$ cat src/rtl/apb_completer_regs.sv
// APB completer with eight word registers and programmable wait states.
// Exports CTRL and a write pulse; imports a live status word.
module apb_completer_regs #(
  parameter int WAIT_STATES = 1,
  parameter int WR_CNT_W    = 16
) (
  input  logic        pclk,
  input  logic        prst,
  input  logic [4:0]  paddr,
  input  logic        pselx,
  input  logic        penable,
  input  logic        pwrite,
  input  logic [31:0] pwdata,
  output logic        pready,
  output logic [31:0] prdata,
  input  logic [31:0] status_i,
  output logic [31:0] ctrl_o,
  output logic        wr_pulse_o
);

  localparam logic [0:0] S_IDLE   = 1'b0;
  localparam logic [0:0] S_ACCESS = 1'b1;

  logic [0:0]          r_state;
  logic [3:0]          r_cnt;
  logic [4:0]          r_addr;
  logic                r_write;
  logic [31:0]         r_wdata;
  logic                r_pready;
  logic [31:0]         r_prdata;
  logic                r_pulse;
  logic [31:0]         r_ctrl;
  logic [31:0]         r_scratch;
  logic [31:0]         r_gp [4];
  logic [WR_CNT_W-1:0] r_wr_cnt;

  logic [4:0]  w_rd_addr;
  logic [31:0] w_rdata;
  logic [2:0]  w_idx;
  logic        w_aligned;

  // With zero wait states read data loads at the setup edge, so use the live address
  assign w_rd_addr = (r_state == S_IDLE) ? paddr : r_addr;
  assign w_idx     = r_addr[4:2];
  assign w_aligned = (r_addr[1:0] == 2'b00);

  always_comb begin
    w_rdata = '0;
    if (w_rd_addr[1:0] == 2'b00) begin
      unique case (w_rd_addr[4:2])
        3'd0:    w_rdata = r_ctrl;
        3'd1:    w_rdata = r_scratch;
        3'd2:    w_rdata = status_i;
        3'd3:    w_rdata = 32'(r_wr_cnt);
        default: w_rdata = r_gp[w_rd_addr[3:2]];
      endcase
    end
  end

  always_ff @(posedge pclk or posedge prst) begin
    if (prst) begin
      r_state   <= S_IDLE;
      r_cnt     <= '0;
      r_addr    <= '0;
      r_write   <= 1'b0;
      r_wdata   <= '0;
      r_pready  <= 1'b0;
      r_prdata  <= '0;
      r_pulse   <= 1'b0;
      r_ctrl    <= '0;
      r_scratch <= '0;
      r_gp      <= '{default: '0};
      r_wr_cnt  <= '0;
    end else begin
      r_pulse <= 1'b0;
      unique case (r_state)
        S_IDLE: begin
          if (pselx && !penable) begin
            r_addr   <= paddr;
            r_write  <= pwrite;
            r_wdata  <= pwdata;
            r_cnt    <= 4'(WAIT_STATES);
            r_pready <= (WAIT_STATES == 0);
            if (WAIT_STATES == 0 && !pwrite) r_prdata <= w_rdata;
            r_state  <= S_ACCESS;
          end
        end
        default: begin
          if (!pselx) begin
            r_state  <= S_IDLE;
            r_pready <= 1'b0;
            r_prdata <= '0;
          end else if (penable && !r_pready) begin
            r_cnt    <= r_cnt - 4'd1;
            r_pready <= (r_cnt == 4'd1);
            if (r_cnt == 4'd1 && !r_write) r_prdata <= w_rdata;
          end else if (penable && r_pready) begin
            // RO targets drop the data but the write still counts and pulses
            if (r_write && w_aligned) begin
              r_pulse  <= 1'b1;
              r_wr_cnt <= r_wr_cnt + WR_CNT_W'(1);
              unique case (w_idx)
                3'd0:    r_ctrl    <= r_wdata;
                3'd1:    r_scratch <= r_wdata;
                3'd2, 3'd3: ;
                default: r_gp[w_idx[1:0]] <= r_wdata;
              endcase
            end
            r_pready <= 1'b0;
            r_prdata <= '0;
            r_state  <= S_IDLE;
          end
        end
      endcase
    end
  end

  assign pready     = r_pready;
  assign prdata     = r_prdata;
  assign ctrl_o     = r_ctrl;
  assign wr_pulse_o = r_pulse;

endmodule

$ cat config.mk
export PLATFORM = asap7
export DESIGN_NAME = apb_completer_regs
export DESIGN_NICKNAME = d
export VERILOG_FILES = /design/src/rtl/apb_completer_regs.sv
export SDC_FILE = /design/constraint.sdc
export NUM_CORES = 1
export LEC_CHECK = 0
export BUFFER_PORTS_ARGS = -buffer_cell BUFx2_ASAP7_75t_R
export CAP_MARGIN = 10
export CORE_AREA = 1 1 27.6 27.8
export CORNER = TC
export DETAILED_ROUTE_END_ITERATION = 10
export DIE_AREA = 0 0 28.6 28.8
export GPL_TIMING_DRIVEN = 1
export PLACE_DENSITY = 0.57
export SLEW_MARGIN = 25
export SYNTH_ARGS = -nofsm -noshare
export SYNTH_HDL_FRONTEND = slang
export SYNTH_SLANG_ARGS = --single-unit
$ cat constraint.sdc
# times in ps, capacitances in fF
create_clock -name pclk -period 820 [get_ports pclk]
set_input_delay 123 -clock pclk [delete_from_list [all_inputs] [get_ports pclk]]
set_output_delay 123 -clock pclk [all_outputs]
set_load 1 [all_outputs]
### Yosys cells after proc, flatten, opt, wreduce, memory -nomap -nowiden

Index checks and enable logic that the tools add are counted.

| storage, ports and cells | value |
|---|---|
| bits of input ports | 74 |
| register bits | 285 |
| output and inout bits | 66 |
| word-level logic and storage cells | 92 |

| operators by class | value |
|---|---|
| add/sub/neg operators | 2 |
| reduce and logical (&&, ||, !) cells | 23 |
| mux-type cells | 32 |
| bitwise operators | 5 |
| eq/ne operators | 12 |
| magnitude comparators | 3 |

Operators by type and width:

| kind | number |
|---|---|
| 2-to-1 mux 32 bit | 8 |
| bitwise mux 128 bit | 1 |
| case mux 32 bit (4 select lines) | 1 |
| binary-select mux 32 bit (select 2 bit) | 1 |
| demux 32 bit (select 2 bit) | 1 |
| AND reduction 6 bit | 3 |
| adder 16 x 1 -> 16 bit (second input constant) | 1 |
| 2-to-1 mux 4 bit | 4 |
| 2-to-1 mux 1 bit | 15 |
| equality test 3 x 2 -> 1 bit (second input constant) | 4 |
| equality test 3 x 1 -> 1 bit (second input constant) | 2 |
| >= comparator 3 bit (second input constant) | 2 |
| logical AND 1 bit | 6 |
| zero test 3 bit | 2 |
| NOT 2 -> 3 bit | 2 |
| AND reduction 3 bit | 2 |
| 2-to-1 mux 5 bit | 1 |
| AND reduction 5 bit | 1 |
| equality test 4 x 1 -> 1 bit (second input constant) | 1 |
| zero test 2 bit | 2 |
| != test 4 x 2 -> 1 bit (second input constant) | 1 |
| AND reduction 2 bit | 2 |
| OR reduction 4 bit | 1 |
| subtractor 4 x 1 -> 4 bit (second input constant) | 1 |
| 8 further kinds | 12 |

### Depth between registers and ports, before layout

Gate-level depths: netlist of the first run.

| depth | value |
|---|---|
| depth after elaboration | 10 |
| depth in mapped cells | 10 |
| depth with buffers taken out | 6 |

### Least setup slack after synthesis of the first run

Ideal clock, no wire load.

| path | value |
|---|---|
| path kind | input port to flip-flop |
| start | input pselx |
| end | register r_wr_cnt[11] |
| setup slack | 413.0 ps |
| buffers on the path | 2 |
| data required time | 801.1 ps |
| library setup time | 18.9 ps |
| arrival time | 388.1 ps |
| stages on the path | 8 |
| path through | BUFx2 > NAND2x1 > OR3x1 > BUFx3 > OR4x1 > OR3x2 > OR4x1 > XOR2x2 |

| on the way | value |
|---|---|
| cells in the longest elaborated chain, start to end | 1 |

Ends and longest elaborated chain:

| what | RTL line | text |
|---|---|---|
| from (decl) | 10 | `input logic pselx,` |
| AND reduction 5 bit (no source line) | - |  |
| to (signal assigned) | 101 | `r_wr_cnt <= r_wr_cnt + WR_CNT_W'(1);` |
| to (decl) | 35 | `logic [WR_CNT_W-1:0] r_wr_cnt;` |

Every way passes these cells.
A chain may end at the register's enable or synchronous reset.

### Worst setup path after layout of the first run

| path | value |
|---|---|
| start | register r_state |
| end | register r_prdata[27], in the netlist prdata[27] |

| on the way | value |
|---|---|
| cells in the longest elaborated chain, start to end | 10 |
| elaborated cells between the ends (all ways) | 16 |
| classes of those cells | 3 x eq/ne; 9 x mux; 1 x bitwise; 3 x reduce/logical |

Ends and longest elaborated chain:

| what | RTL line | text |
|---|---|---|
| from (decl) | 24 | `logic [0:0] r_state;` |
| from (signal assigned) | 62 | `r_state <= S_IDLE;` |
| from (signal assigned) | 85 | `r_state <= S_ACCESS;` |
| from (signal assigned) | 90 | `r_state <= S_IDLE;` |
| 2-to-1 mux 5 bit | 43 | `assign w_rd_addr = (r_state == S_IDLE) ? paddr : r_addr;` |
| NOT 2 -> 3 bit (not written as such) | 55 | `default: w_rdata = r_gp[w_rd_addr[3:2]];` |
| binary-select mux 32 bit (select 2 bit) | 55 |  |
| 2-to-1 mux 32 bit (not written as such) (2 in a row) | 55 |  |
| case mux 32 bit (4 select lines) | 50 | `unique case (w_rd_addr[4:2])` |
| 2-to-1 mux 32 bit | 49 | `if (w_rd_addr[1:0] == 2'b00) begin` |
| 2-to-1 mux 32 bit | 96 | `if (r_cnt == 4'd1 && !r_write) r_prdata <= w_rdata;` |
| 2-to-1 mux 32 bit | 93 | `end else if (penable && !r_pready) begin` |
| 2-to-1 mux 32 bit | 89 | `if (!pselx) begin` |
| to (signal assigned) | 84 | `if (WAIT_STATES == 0 && !pwrite) r_prdata <= w_rdata;` |
| to (signal assigned) | 96 |  |
| to (decl) | 30 | `logic [31:0] r_prdata;` |

Several ways; a longest one is shown, not always the timed one. The select of a mux whose other input is x is not followed.

==> run_results.csv, run 1 <==
group,metric,value,unit
status,outcome,"completed",
global_routing,track_usage,7.88,%
logic_synthesis,synth-compound-area-share,27.0,%
worst_setup_path,slowest_stage,"DFFASRHQNx1",
timing,period_needed,535,ps
logic_synthesis,syn_avg_cell_area,0.158,um^2
drt,vias_per_cell,7.49,
logic_synthesis,synth_comb_area_leader,"compound AO/OA/AOI/OAI gates",
worst_setup_path,cp.arrival,593,ps
floorplan,chipHeight,28.8,um
logic_synthesis,yosys_warnings,1,
logic_synthesis,ys_ff_latch,285,
timing,fin_crit_sh,65.3,%
cells_and_area,multi_input_area,87.6,um^2
worst_setup_path,crit_chain,"INVx1 -> OR3x1 -> AND2x2 -> OA222x2 -> OA211x2 -> OAI22x1",
global_routing,grt_max_degree,107,
logic_synthesis,synth_area,210,um^2
power_and_ir_drop,total_power,818,uW
logic_synthesis,yosysUniqueCellTypes,33,
cells_and_area,final_util,34.0,%
placed_design,gp_congestion,0.563,
worst_setup_path,crit_family,"simple AND/OR/NAND/NOR gates",
placed_design,place_area,233,um^2
global_routing,overflow,0,
cells_and_area,seqCellArea,108,um^2
clock_network,hold_buffers,0,
floorplan,start_util,29.8,%
clock_network,clockBufferDepth,3,
drt,wl_per_cell,2.89,um
drt,first_iter_violations,258,
floorplan,io_pins,140,
clock_network,postCtsSetupRepairBufs,0,
timing,hold_viol,0,
flow_run,cap_viol_max_count,0,
cells_and_area,layout.nets,1735,
clock_network,tritoncts,"done",
clock_network,cts_root_buf,"BUFx8",
worst_setup_path,crit_fanout,46,
timing,maxSlewHeadroom,26.5,%
power_and_ir_drop,cellPowerDensity,3420,nW/um^2
logic_synthesis,synth-simple-area-share,13.6,%
clock_network,clkSlewWorstSetupHoldPaths,18,ps
clock_network,clk_latency,87,ps
timing,max_freq,1.87,GHz
worst_setup_path,required,878,ps
logic_synthesis,postSynthCellCount,1327,
floorplan,core,703,um^2
floorplan,dieWidth,28.6,um
timing,setup_viol,0,
drt,postRouteAntennaNets,0,
worst_setup_path,slowest_delay,140,ps
timing,skew,7.90,ps
global_routing,grt_pass1_wl,8080,um
drt,drt_wl_total,5530,um
worst_hold_path,hold_path_class,"in -> async",
clock_network,cts.sinks,285,
placed_design,io_buffers,139,
cells_and_area,antenna_cells,0,
worst_setup_path,critPathKind,"reg -> reg",
timing,finalSetupTns,0,ps
timing,slew_viol_final,0,
logic_synthesis,synth_xor_xnor_area_share,1.15,%
cells_and_area,areaGrowthSynthToFinish,14.1,%
clock_network,cts_resized,0,
logic_synthesis,ys_seq_area_share,51.5,%
timing,timing_worst_slew_pin_value,235,ps
logic_synthesis,yosys.area_share.adder,0,%
drt,routed-via-count,14342,
worst_setup_path,cp-end-kind,"flip-flop",
drt,firstDrtPassIters,4,
cells_and_area,fillers,3264,
floorplan,num_rows,98,
worst_setup_path,crit_buf_inv,1,
power_and_ir_drop,peakVddDrop,0.00127,V
clock_network,h-tree-depth,1,
timing,rsz0062_at_grt,"no",
worst_setup_path,critical_path.startpoint_type,"flip-flop",
floorplan,dieArea,824,um^2
drt,drc,0,
placed_design,dp_hpwl,3540,um
clock_network,numCtsBuffers,17,
global_routing,grt_pass1_vias,12669,
power_and_ir_drop,leakage,0.188,uW
cells_and_area,final_layout_size_suffix_gt1_share,34.7,%
cells_and_area,design_area,239,um^2
[per-stage QoR]
stage	setup slack [ps]	cells	hold slack (ps)
final	285	1914	48.0
after global routing	272	1914	47.6
after CTS	291	1913	52.3
after detailed placement	302	1887	57.3
after global placement	297	1879	56.9
after floorplan	311	1611	55.0
[synthesized netlist by cell type]
| cell | n | share of area (%) |
|---|---|---|
| AO22x1 | 2 | 0.13 |
| XOR2x2 | 8 | 0.61 |
| OAI21x1 | 2 | 0.11 |
| AO21x1 | 61 | 2.5 |
| OR3x2 | 1 | 0.049 |
| NOR2x1 | 31 | 1.3 |
| AND5x1 | 1 | 0.056 |
| OA222x2 | 34 | 2.8 |
| INVx2 | 1 | 0.028 |
| AOI21x1 | 166 | 9.2 |
| OR5x1 | 3 | 0.17 |
| OR4x1 | 9 | 0.44 |
| INVx1 | 97 | 2.0 |
| NAND3x1 | 1 | 0.076 |
| AO32x1 | 1 | 0.056 |
| NAND2x1 | 77 | 3.2 |
| AND4x1 | 5 | 0.24 |
| OA22x2 | 30 | 2.1 |
| AND3x1 | 4 | 0.17 |
| TIEHIx1 | 1 | 0.021 |
| OR3x1 | 16 | 0.67 |
| OAI22x1 | 32 | 2.2 |
| BUFx6f | 1 | 0.070 |
| AOI211x1 | 9 | 0.75 |
| AOI22x1 | 4 | 0.28 |
| AND2x2 | 168 | 7.0 |
| OR2x2 | 6 | 0.25 |
| BUFx3 | 2 | 0.083 |
| XNOR2x2 | 7 | 0.54 |
| DFFASRHQNx1 | 285 | 52 |
| BUFx2 | 129 | 4.5 |
| OA211x2 | 39 | 2.2 |
| OA21x2 | 94 | 4.6 |
[layer usage]
layer | vias up | wire length [um] | global-route usage, %
M7 | - | 0 | 0
M6 | 0 | 0 | 0
M5 | 2 | 140 | 1.45
M4 | 125 | 486 | 1.77
M3 | 845 | 2750 | 16.4
M2 | 8476 | 2150 | 18.7
M1 | 4894 | - | -
[worst register-to-register path, delay by kind of cell (launching register included)]
kind | cells | stage delay [ps]
AO/OA/AOI/OAI | 3 | 133
flip-flops | 1 | 140
AND/OR/NAND/NOR | 2 | 147
buffers and inverters | 1 | 88
[state kept, by name, indices dropped and copies added (netlist names)]
register / flops
r_scratch: 32
r_cnt: 4
r_gp: 128
prdata: 32
r_state: 1
wr_pulse_o: 1
r_wr_cnt: 16
ctrl_o: 32
pready: 1
r_wdata: 32
r_addr: 5
r_write: 1
[kinds of logic (layout without fill, tap and decap cells)]
family / count (synthesis) / in the layout
other: 1 / 285
and+or+nand+nor: 322 / 322
AOI/OAI and AO/OA: 474 / 474
buffers and inverters: 230 / 287
DFF: 285 / 285
xor gates and xnor gates: 15 / 15
[final timing paths]
kind | endpoint | slack [ps] | startpoint | cells after the start
worst max-delay path | prdata[27]$_DFFE_PP0P_ | 285 | r_state$_DFF_PP0_ | 6
worst min-delay path | prdata[28]$_DFFE_PP0P_ | 48 | prst | 2
worst max register to register | prdata[27]$_DFFE_PP0P_ | 285 | r_state$_DFF_PP0_ | 6
worst min register to register | r_gp[82]$_DFFE_PP0P_ | 57 | r_gp[82]$_DFFE_PP0P_ | 1
max in group asynchronous | r_cnt[3]$_DFFE_PP0P_ | 536 | prst | 4
min in group pclk | r_gp[82]$_DFFE_PP0P_ | 57 | r_gp[82]$_DFFE_PP0P_ | 1
[report_power, final]
group	switching, uW	leakage (uW)	total, uW	internal [uW]
Sequential	33.5	0.0535	379	345
Combinational	75.1	0.125	144	68.8
Clock	145	0.00927	295	151
[area by class of cell]
cell class                 instances  share of cell area [%]
tap                              246                    3.00
timing repair buffer             163                    5.67
clock buffer                      23                    2.46
clock inverter                     3                  0.0914
inverter                          98                    1.84
sequential                       285                    45.1
multi-input combinational        811                    36.6
tie                              285                    5.21
[placed cells by master (no fill, tap or decap), drive strengths merged, types with 7 or more instances in the layout]
master,Yosys,layout
XNOR2,7,7
AND2,168,168
TIEHI,1,285
OA222,34,34
NOR2,31,31
DFFASRHQN,285,285
XOR2,8,8
NAND2,77,77
AO21,61,61
AOI21,166,166
BUF,132,186
INV,98,101
OR3,17,17
OA21,94,94
OA22,30,30
OA211,39,39
OR4,9,9
OAI22,32,32
AOI211,9,9
No activity file was read; power rests on OpenSTA's default activity.
==> inputs of run 2 (changes only) <==
ABC_AREA = 1   (was not set)
CORE_AREA = 1 1 29.9 30.1   (was 1 1 27.6 27.8)
DIE_AREA = 0 0 30.9 31.1   (was 0 0 28.6 28.8)
PLACE_DENSITY = 0.55   (was 0.57)
clock period = 501 ps   (was 820 ps; I/O delays follow)
==> run_results.csv, run 2 <==
group,metric,value,unit
logic_synthesis,yosys_warnings,1,
drt,postRouteAntennaNets,0,
logic_synthesis,synth_area,248,um^2
timing,timing_worst_slew_pin_value,215,ps
floorplan,dieArea,961,um^2
floorplan,core,833,um^2
logic_synthesis,ys_seq_area_share,43.6,%
drt,vias_per_cell,7.27,
timing,hold_viol,0,
power_and_ir_drop,cellPowerDensity,6020,nW/um^2
floorplan,io_pins,140,
cells_and_area,final_util,33.4,%
clock_network,numCtsBuffers,18,
drt,wl_per_cell,2.68,um
timing,maxSlewHeadroom,32.8,%
timing,fin_crit_sh,82.2,%
logic_synthesis,synth_top_area_share,43.6,%
logic_synthesis,ys_top_cells_by_count,"DFFASRHQNx1, NAND2x1, OAI21x1",
drt,first_iter_violations,366,
worst_setup_path,crit_chain,"INVx2 -> NAND2x1 -> NOR2x1 -> NAND2x1 -> NOR2x1 -> NAND2x1 -> INVx1 -> NAND2x2 -> OAI21x1",
placed_design,gp_congestion,0.555,
drt,m3WireLength,2860,um
status,outcome,"completed",
worst_setup_path,cp_common_cell,"NAND2x1",
drt,drc,0,
cells_and_area,seqCellArea,108,um^2
cells_and_area,areaGrowthSynthToFinish,12.1,%
worst_setup_path,cp.arrival,489,ps
global_routing,grt_pass1_vias,15459,
clock_network,clockBufferDepth,3,
drt,routed-via-count,17375,
clock_network,hold_buffers,6,
timing,max_freq,2.43,GHz
logic_synthesis,ys_ff_latch,285,
worst_setup_path,crit_fanout,32,
timing,setup_viol,0,
worst_setup_path,crit_family,"simple AND/OR/NAND/NOR gates",
worst_setup_path,slowest_stage,"DFFASRHQNx1",
power_and_ir_drop,leakage,0.207,uW
clock_network,tritoncts,"done",
worst_hold_path,hold_path_class,"in -> async",
worst_setup_path,required,578,ps
worst_setup_path,crit_buf_inv,2,
cells_and_area,top_register,"r_gp",
cells_and_area,layout_common_cells,"DFFASRHQNx1, TIEHIx1, NAND2x1",
logic_synthesis,postSynthCellCount,1782,
global_routing,overflow,0,
logic_synthesis,yosysUniqueCellTypes,30,
power_and_ir_drop,total_power,1670,uW
flow_run,cap_viol_max_count,0,
clock_network,clk_latency,90,ps
global_routing,track_usage,7.90,%
logic_synthesis,ys_async_sr_fraction,100,%
worst_setup_path,critical_path.startpoint_type,"flip-flop",
cells_and_area,antenna_cells,0,
global_routing,grt_max_degree,125,
worst_setup_path,critPathKind,"reg -> reg",
clock_network,clkSlewWorstSetupHoldPaths,15,ps
cells_and_area,fillers,3941,
clock_network,cts.sinks,285,
floorplan,start_util,29.8,%
timing,skew,8.97,ps
drt,firstDrtPassIters,4,
drt,drt-m2-wl,2790,um
drt,drt_wl_total,6400,um
cells_and_area,largest_reg_flops,128,
clock_network,cts_resized,0,
logic_synthesis,synth_most_common_cell,"DFFASRHQNx1",
clock_network,postCtsSetupRepairBufs,0,
logic_synthesis,yosysTopAreaCell,"DFFASRHQNx1",
timing,slew_viol_final,0,
floorplan,dieWidth,30.9,um
floorplan,chipHeight,31.1,um
logic_synthesis,syn_avg_cell_area,0.139,um^2
clock_network,cts_root_buf,"BUFx8",
timing,rsz0062_at_grt,"no",
drt,wl_m4,638,um
timing,finalSetupTns,0,ps
cells_and_area,final_layout_size_suffix_gt1_share,13.5,%
timing,period_needed,412,ps
global_routing,grt_pass1_wl,9570,um
cells_and_area,multi_input_area,119,um^2
cells_and_area,layout.nets,2186,
placed_design,dp_hpwl,4340,um
timing,worst_hold_slack,2.85,ps
worst_setup_path,slowest_delay,100,ps
placed_design,io_buffers,139,
power_and_ir_drop,peakVddDrop,0.00264,V
floorplan,num_rows,107,
logic_synthesis,synthFlopType,"DFFASRHQNx1",
logic_synthesis,synth_area_leaders,"DFFASRHQNx1, OAI21x1, NAND2x1",
worst_setup_path,cp-end-kind,"flip-flop",
clock_network,h-tree-depth,1,
run 2: changes by cell type after synthesis, moves of 77 or more:
cell     before  now
AO21x1       61  187
AOI21x1     166   89
AND2x2      168   10
NAND2x1      77  273
INVx1        97  176
OR3x1        16  133
OAI21x1       2  250
run 2: logic make-up after synthesis:
family          share of synthesized area (%)
compound gates                           24.9
other cells                            0.0176
xor+xnor                                0.712
simple gates                             22.2
buf+inv                                  8.54
flops                                    43.6
run 2: routing by layer:
layer	part of all wire [%]	track usage, %
M3	45	14.5
M5	1.8	1.16
M6	0	0
M2	44	20.6
M7	0	0
M4	10	2.50
run 2: path summary, 6_finish.rpt:
check,start,to,slack [ps],cells past startpoint
hold / removal,prst,prdata[18]$_DFFE_PP0P_,3,2
setup / recovery,r_state$_DFF_PP0_,r_gp[14]$_DFFE_PP0P_,89,9
setup reg to reg,r_state$_DFF_PP0_,r_gp[14]$_DFFE_PP0P_,89,9
min in group pclk,pwdata[13],r_wdata[13]$_DFFE_PP0P_,5,2
hold reg to reg,r_cnt[1]$_DFFE_PP0P_,r_cnt[1]$_DFFE_PP0P_,65,1
max in group asynchronous,prst,ctrl_o[3]$_DFFE_PP0P_,278,4
run 2: layout make-up:
class	count	share of cell area [%]
well taps	268	2.81
clock inverters	4	0.121
tie cells	285	4.49
repair buffers	191	5.72
inverters	182	2.96
multi-input cells	1149	42.7
flip-flops and latches	285	38.9
clock buffers	26	2.34
run 2: where the power goes:
part	switching, uW	internal, uW	total, uW
clock	247	272	520
combinational	336	164	501
sequential	78.5	573	652
run 2: per-stage QoR:
| stage | cell area, um^2 | worst slack [ps] | instances |
|---|---|---|---|
| 3_3_place_gp | 269 | 103 | 2347 |
| 4_1_cts | 277 | 90.3 | 2385 |
| 5_1_grt | 278 | 72.9 | 2390 |
| 6_report | 278 | 89.2 | 2390 |
| 3_5_place_dp | 270 | 96.0 | 2349 |
| 2_1_floorplan | 260 | 39.7 | 2066 |
==> inputs of run 3 (changes only) <==
clock period = 403 ps   (was 501 ps; I/O delays follow)
==> run_results.csv, run 3 (synthesis results as in run 2) <==
group,metric,value,unit
global_routing,grt_max_degree,80,
worst_setup_path,required,483,ps
timing,slew_viol_final,0,
placed_design,io_buffers,139,
clock_network,cts_root_buf,"BUFx8",
placed_design,placedCellCount,2356,
worst_setup_path,crit_family,"simple AND/OR/NAND/NOR gates",
floorplan,dieArea,961,um^2
worst_setup_path,crit_chain,"BUFx6f -> NAND2x1 -> OAI21x1 -> NAND2x1 -> OAI22x1 -> NOR2x1 -> OAI21x1",
timing,timing_worst_slew_pin_value,215,ps
cells_and_area,top_register,"r_gp",
clock_network,cts.sinks,285,
worst_setup_path,r2r_end,"prdata[9]$_DFFE_PP0P_",
drt,vias_per_cell,7.14,
floorplan,core,833,um^2
worst_setup_path,slowest_delay,116,ps
floorplan,num_rows,107,
timing,setup_viol,0,
drt,drt_wl_total,6370,um
worst_setup_path,critical_path.startpoint_type,"flip-flop",
clock_network,cts_resized,0,
power_and_ir_drop,p_int,1280,uW
timing,fin_crit_sh,96.5,%
cells_and_area,antenna_cells,0,
clock_network,numCtsBuffers,18,
power_and_ir_drop,switching_power,828,uW
cells_and_area,instances_no_fill,2427,
clock_network,tritoncts,"done",
timing,finalSetupTns,0,ps
cells_and_area,layout.nets,2221,
floorplan,chipHeight,31.1,um
drt,firstDrtPassIters,4,
power_and_ir_drop,p_clk_share,31.8,%
power_and_ir_drop,peakVddDrop,0.00298,V
worst_setup_path,crit_fanout,21,
worst_setup_path,cp.arrival,469,ps
drt,first_iter_violations,333,
power_and_ir_drop,cellPowerDensity,7500,nW/um^2
worst_setup_path,slowest_stage,"NAND2x1",
global_routing,grt_pass1_vias,15318,
worst_setup_path,critPathKind,"reg -> reg",
power_and_ir_drop,leakage,0.210,uW
worst_setup_path,cp-end-kind,"flip-flop",
timing,maxSlewHeadroom,32.8,%
worst_setup_path,r2r_slack,14,ps
placed_design,gp_congestion,0.553,
floorplan,dieWidth,30.9,um
timing,hold_viol,0,
clock_network,clkSlewWorstSetupHoldPaths,18,ps
drt,drc,0,
floorplan,io_pins,140,
clock_network,clockBufferDepth,3,
global_routing,track_usage,7.84,%
timing,period_needed,389,ps
power_and_ir_drop,combPwrFrac,29.9,%
clock_network,clk_latency,92,ps
timing,max_freq,2.57,GHz
cells_and_area,largest_reg_flops,128,
placed_design,dp_hpwl,4350,um
cells_and_area,layout_common_cells,"DFFASRHQNx1, TIEHIx1, NAND2x1",
cells_and_area,areaGrowthSynthToFinish,13.3,%
timing,rsz0062_at_grt,"no",
drt,postRouteAntennaNets,0,
worst_hold_path,hold_path_class,"in -> async",
worst_setup_path,worstReg2RegStart,"r_state$_DFF_PP0_",
worst_setup_path,crit_buf_inv,1,
cells_and_area,final_util,33.7,%
global_routing,grt_pass1_wl,9500,um
drt,wl_per_cell,2.62,um
drt,routed-via-count,17334,
flow_run,cap_viol_max_count,0,
worst_setup_path,rr_worst_depth,7,
power_and_ir_drop,p_seq_share,38.3,%
clock_network,postCtsSetupRepairBufs,0,
cells_and_area,final_layout_size_suffix_gt1_share,15.0,%
power_and_ir_drop,switching_share,39.3,%
timing,skew,9.90,ps
power_and_ir_drop,total_power,2110,uW
status,outcome,"completed",
floorplan,start_util,29.8,%
clock_network,h-tree-depth,1,
global_routing,overflow,0,
==> run 3: how the worst max path moves through the flow <==
stage | end | depth (start not counted) | startpoint
floorplan | ctrl_o[0]$_DFFE_PP0P_ | 1 | prst
global placement | prdata[11]$_DFFE_PP0P_ | 7 | r_state$_DFF_PP0_
detailed placement | prdata[4]$_DFFE_PP0P_ | 7 | r_state$_DFF_PP0_
CTS | prdata[4]$_DFFE_PP0P_ | 7 | r_state$_DFF_PP0_
global route | prdata[4]$_DFFE_PP0P_ | 7 | r_state$_DFF_PP0_
finish | prdata[9]$_DFFE_PP0P_ | 7 | r_state$_DFF_PP0_
==> run 3: metal layers <==
metal	track usage [%]	wire length, um	vias to the layer above
M1	-	-	6263
M2	21.3	2900	10069
M3	14.4	2850	911
M4	1.83	521	91
M5	1.04	99	0
M6	0	0	0
M7	0	0	-
==> run 3: worst min-delay path: stages <==
cell and delay (ps):
BUFx2 15, BUFx2 23, INVx8 26
==> run 3: layout make-up <==
class | count | area [um^2]
Tie cell | 285 | 12.5
Clock inverter | 4 | 0.569
Clock buffer | 28 | 6.93
Sequential cell | 285 | 108
Fill cell | 3956 | 552
Multi-Input combinational cell | 1149 | 119
Inverter | 182 | 8.22
Tap cell | 268 | 7.81
Timing Repair Buffer | 226 | 18.2
==> run 3: power by group through the flow <==
stage | combinational, uW | clock, uW | sequential (uW)
global route | 662 | 702 | 811
global placement | 622 | 0 | 822
detailed placement | 624 | 0 | 822
floorplan | 583 | 0 | 760
finish | 630 | 670 | 807
CTS | 632 | 679 | 806
==> run 3: timing repair <==
item | in CTS | in global routing
endpoints found under the setup margin | 0 | 0
hold buffers | 39 | 0
endpoints found under the hold margin | 77 | 0
==> run 3: through the flow <==
| stage | hold slack (ps) | setup slack [ps] | area (um^2) |
|---|---|---|---|
| 2_1_floorplan | 60.6 | 90.3 | 260 |
| 3_3_place_gp | 63.0 | 35.3 | 271 |
| 3_5_place_dp | 63.3 | 32.6 | 271 |
| 4_1_cts | 2.10 | 23.2 | 281 |
| 5_1_grt | 1.70 | 0.741 | 281 |
| 6_report | 3.05 | 14.3 | 281 |
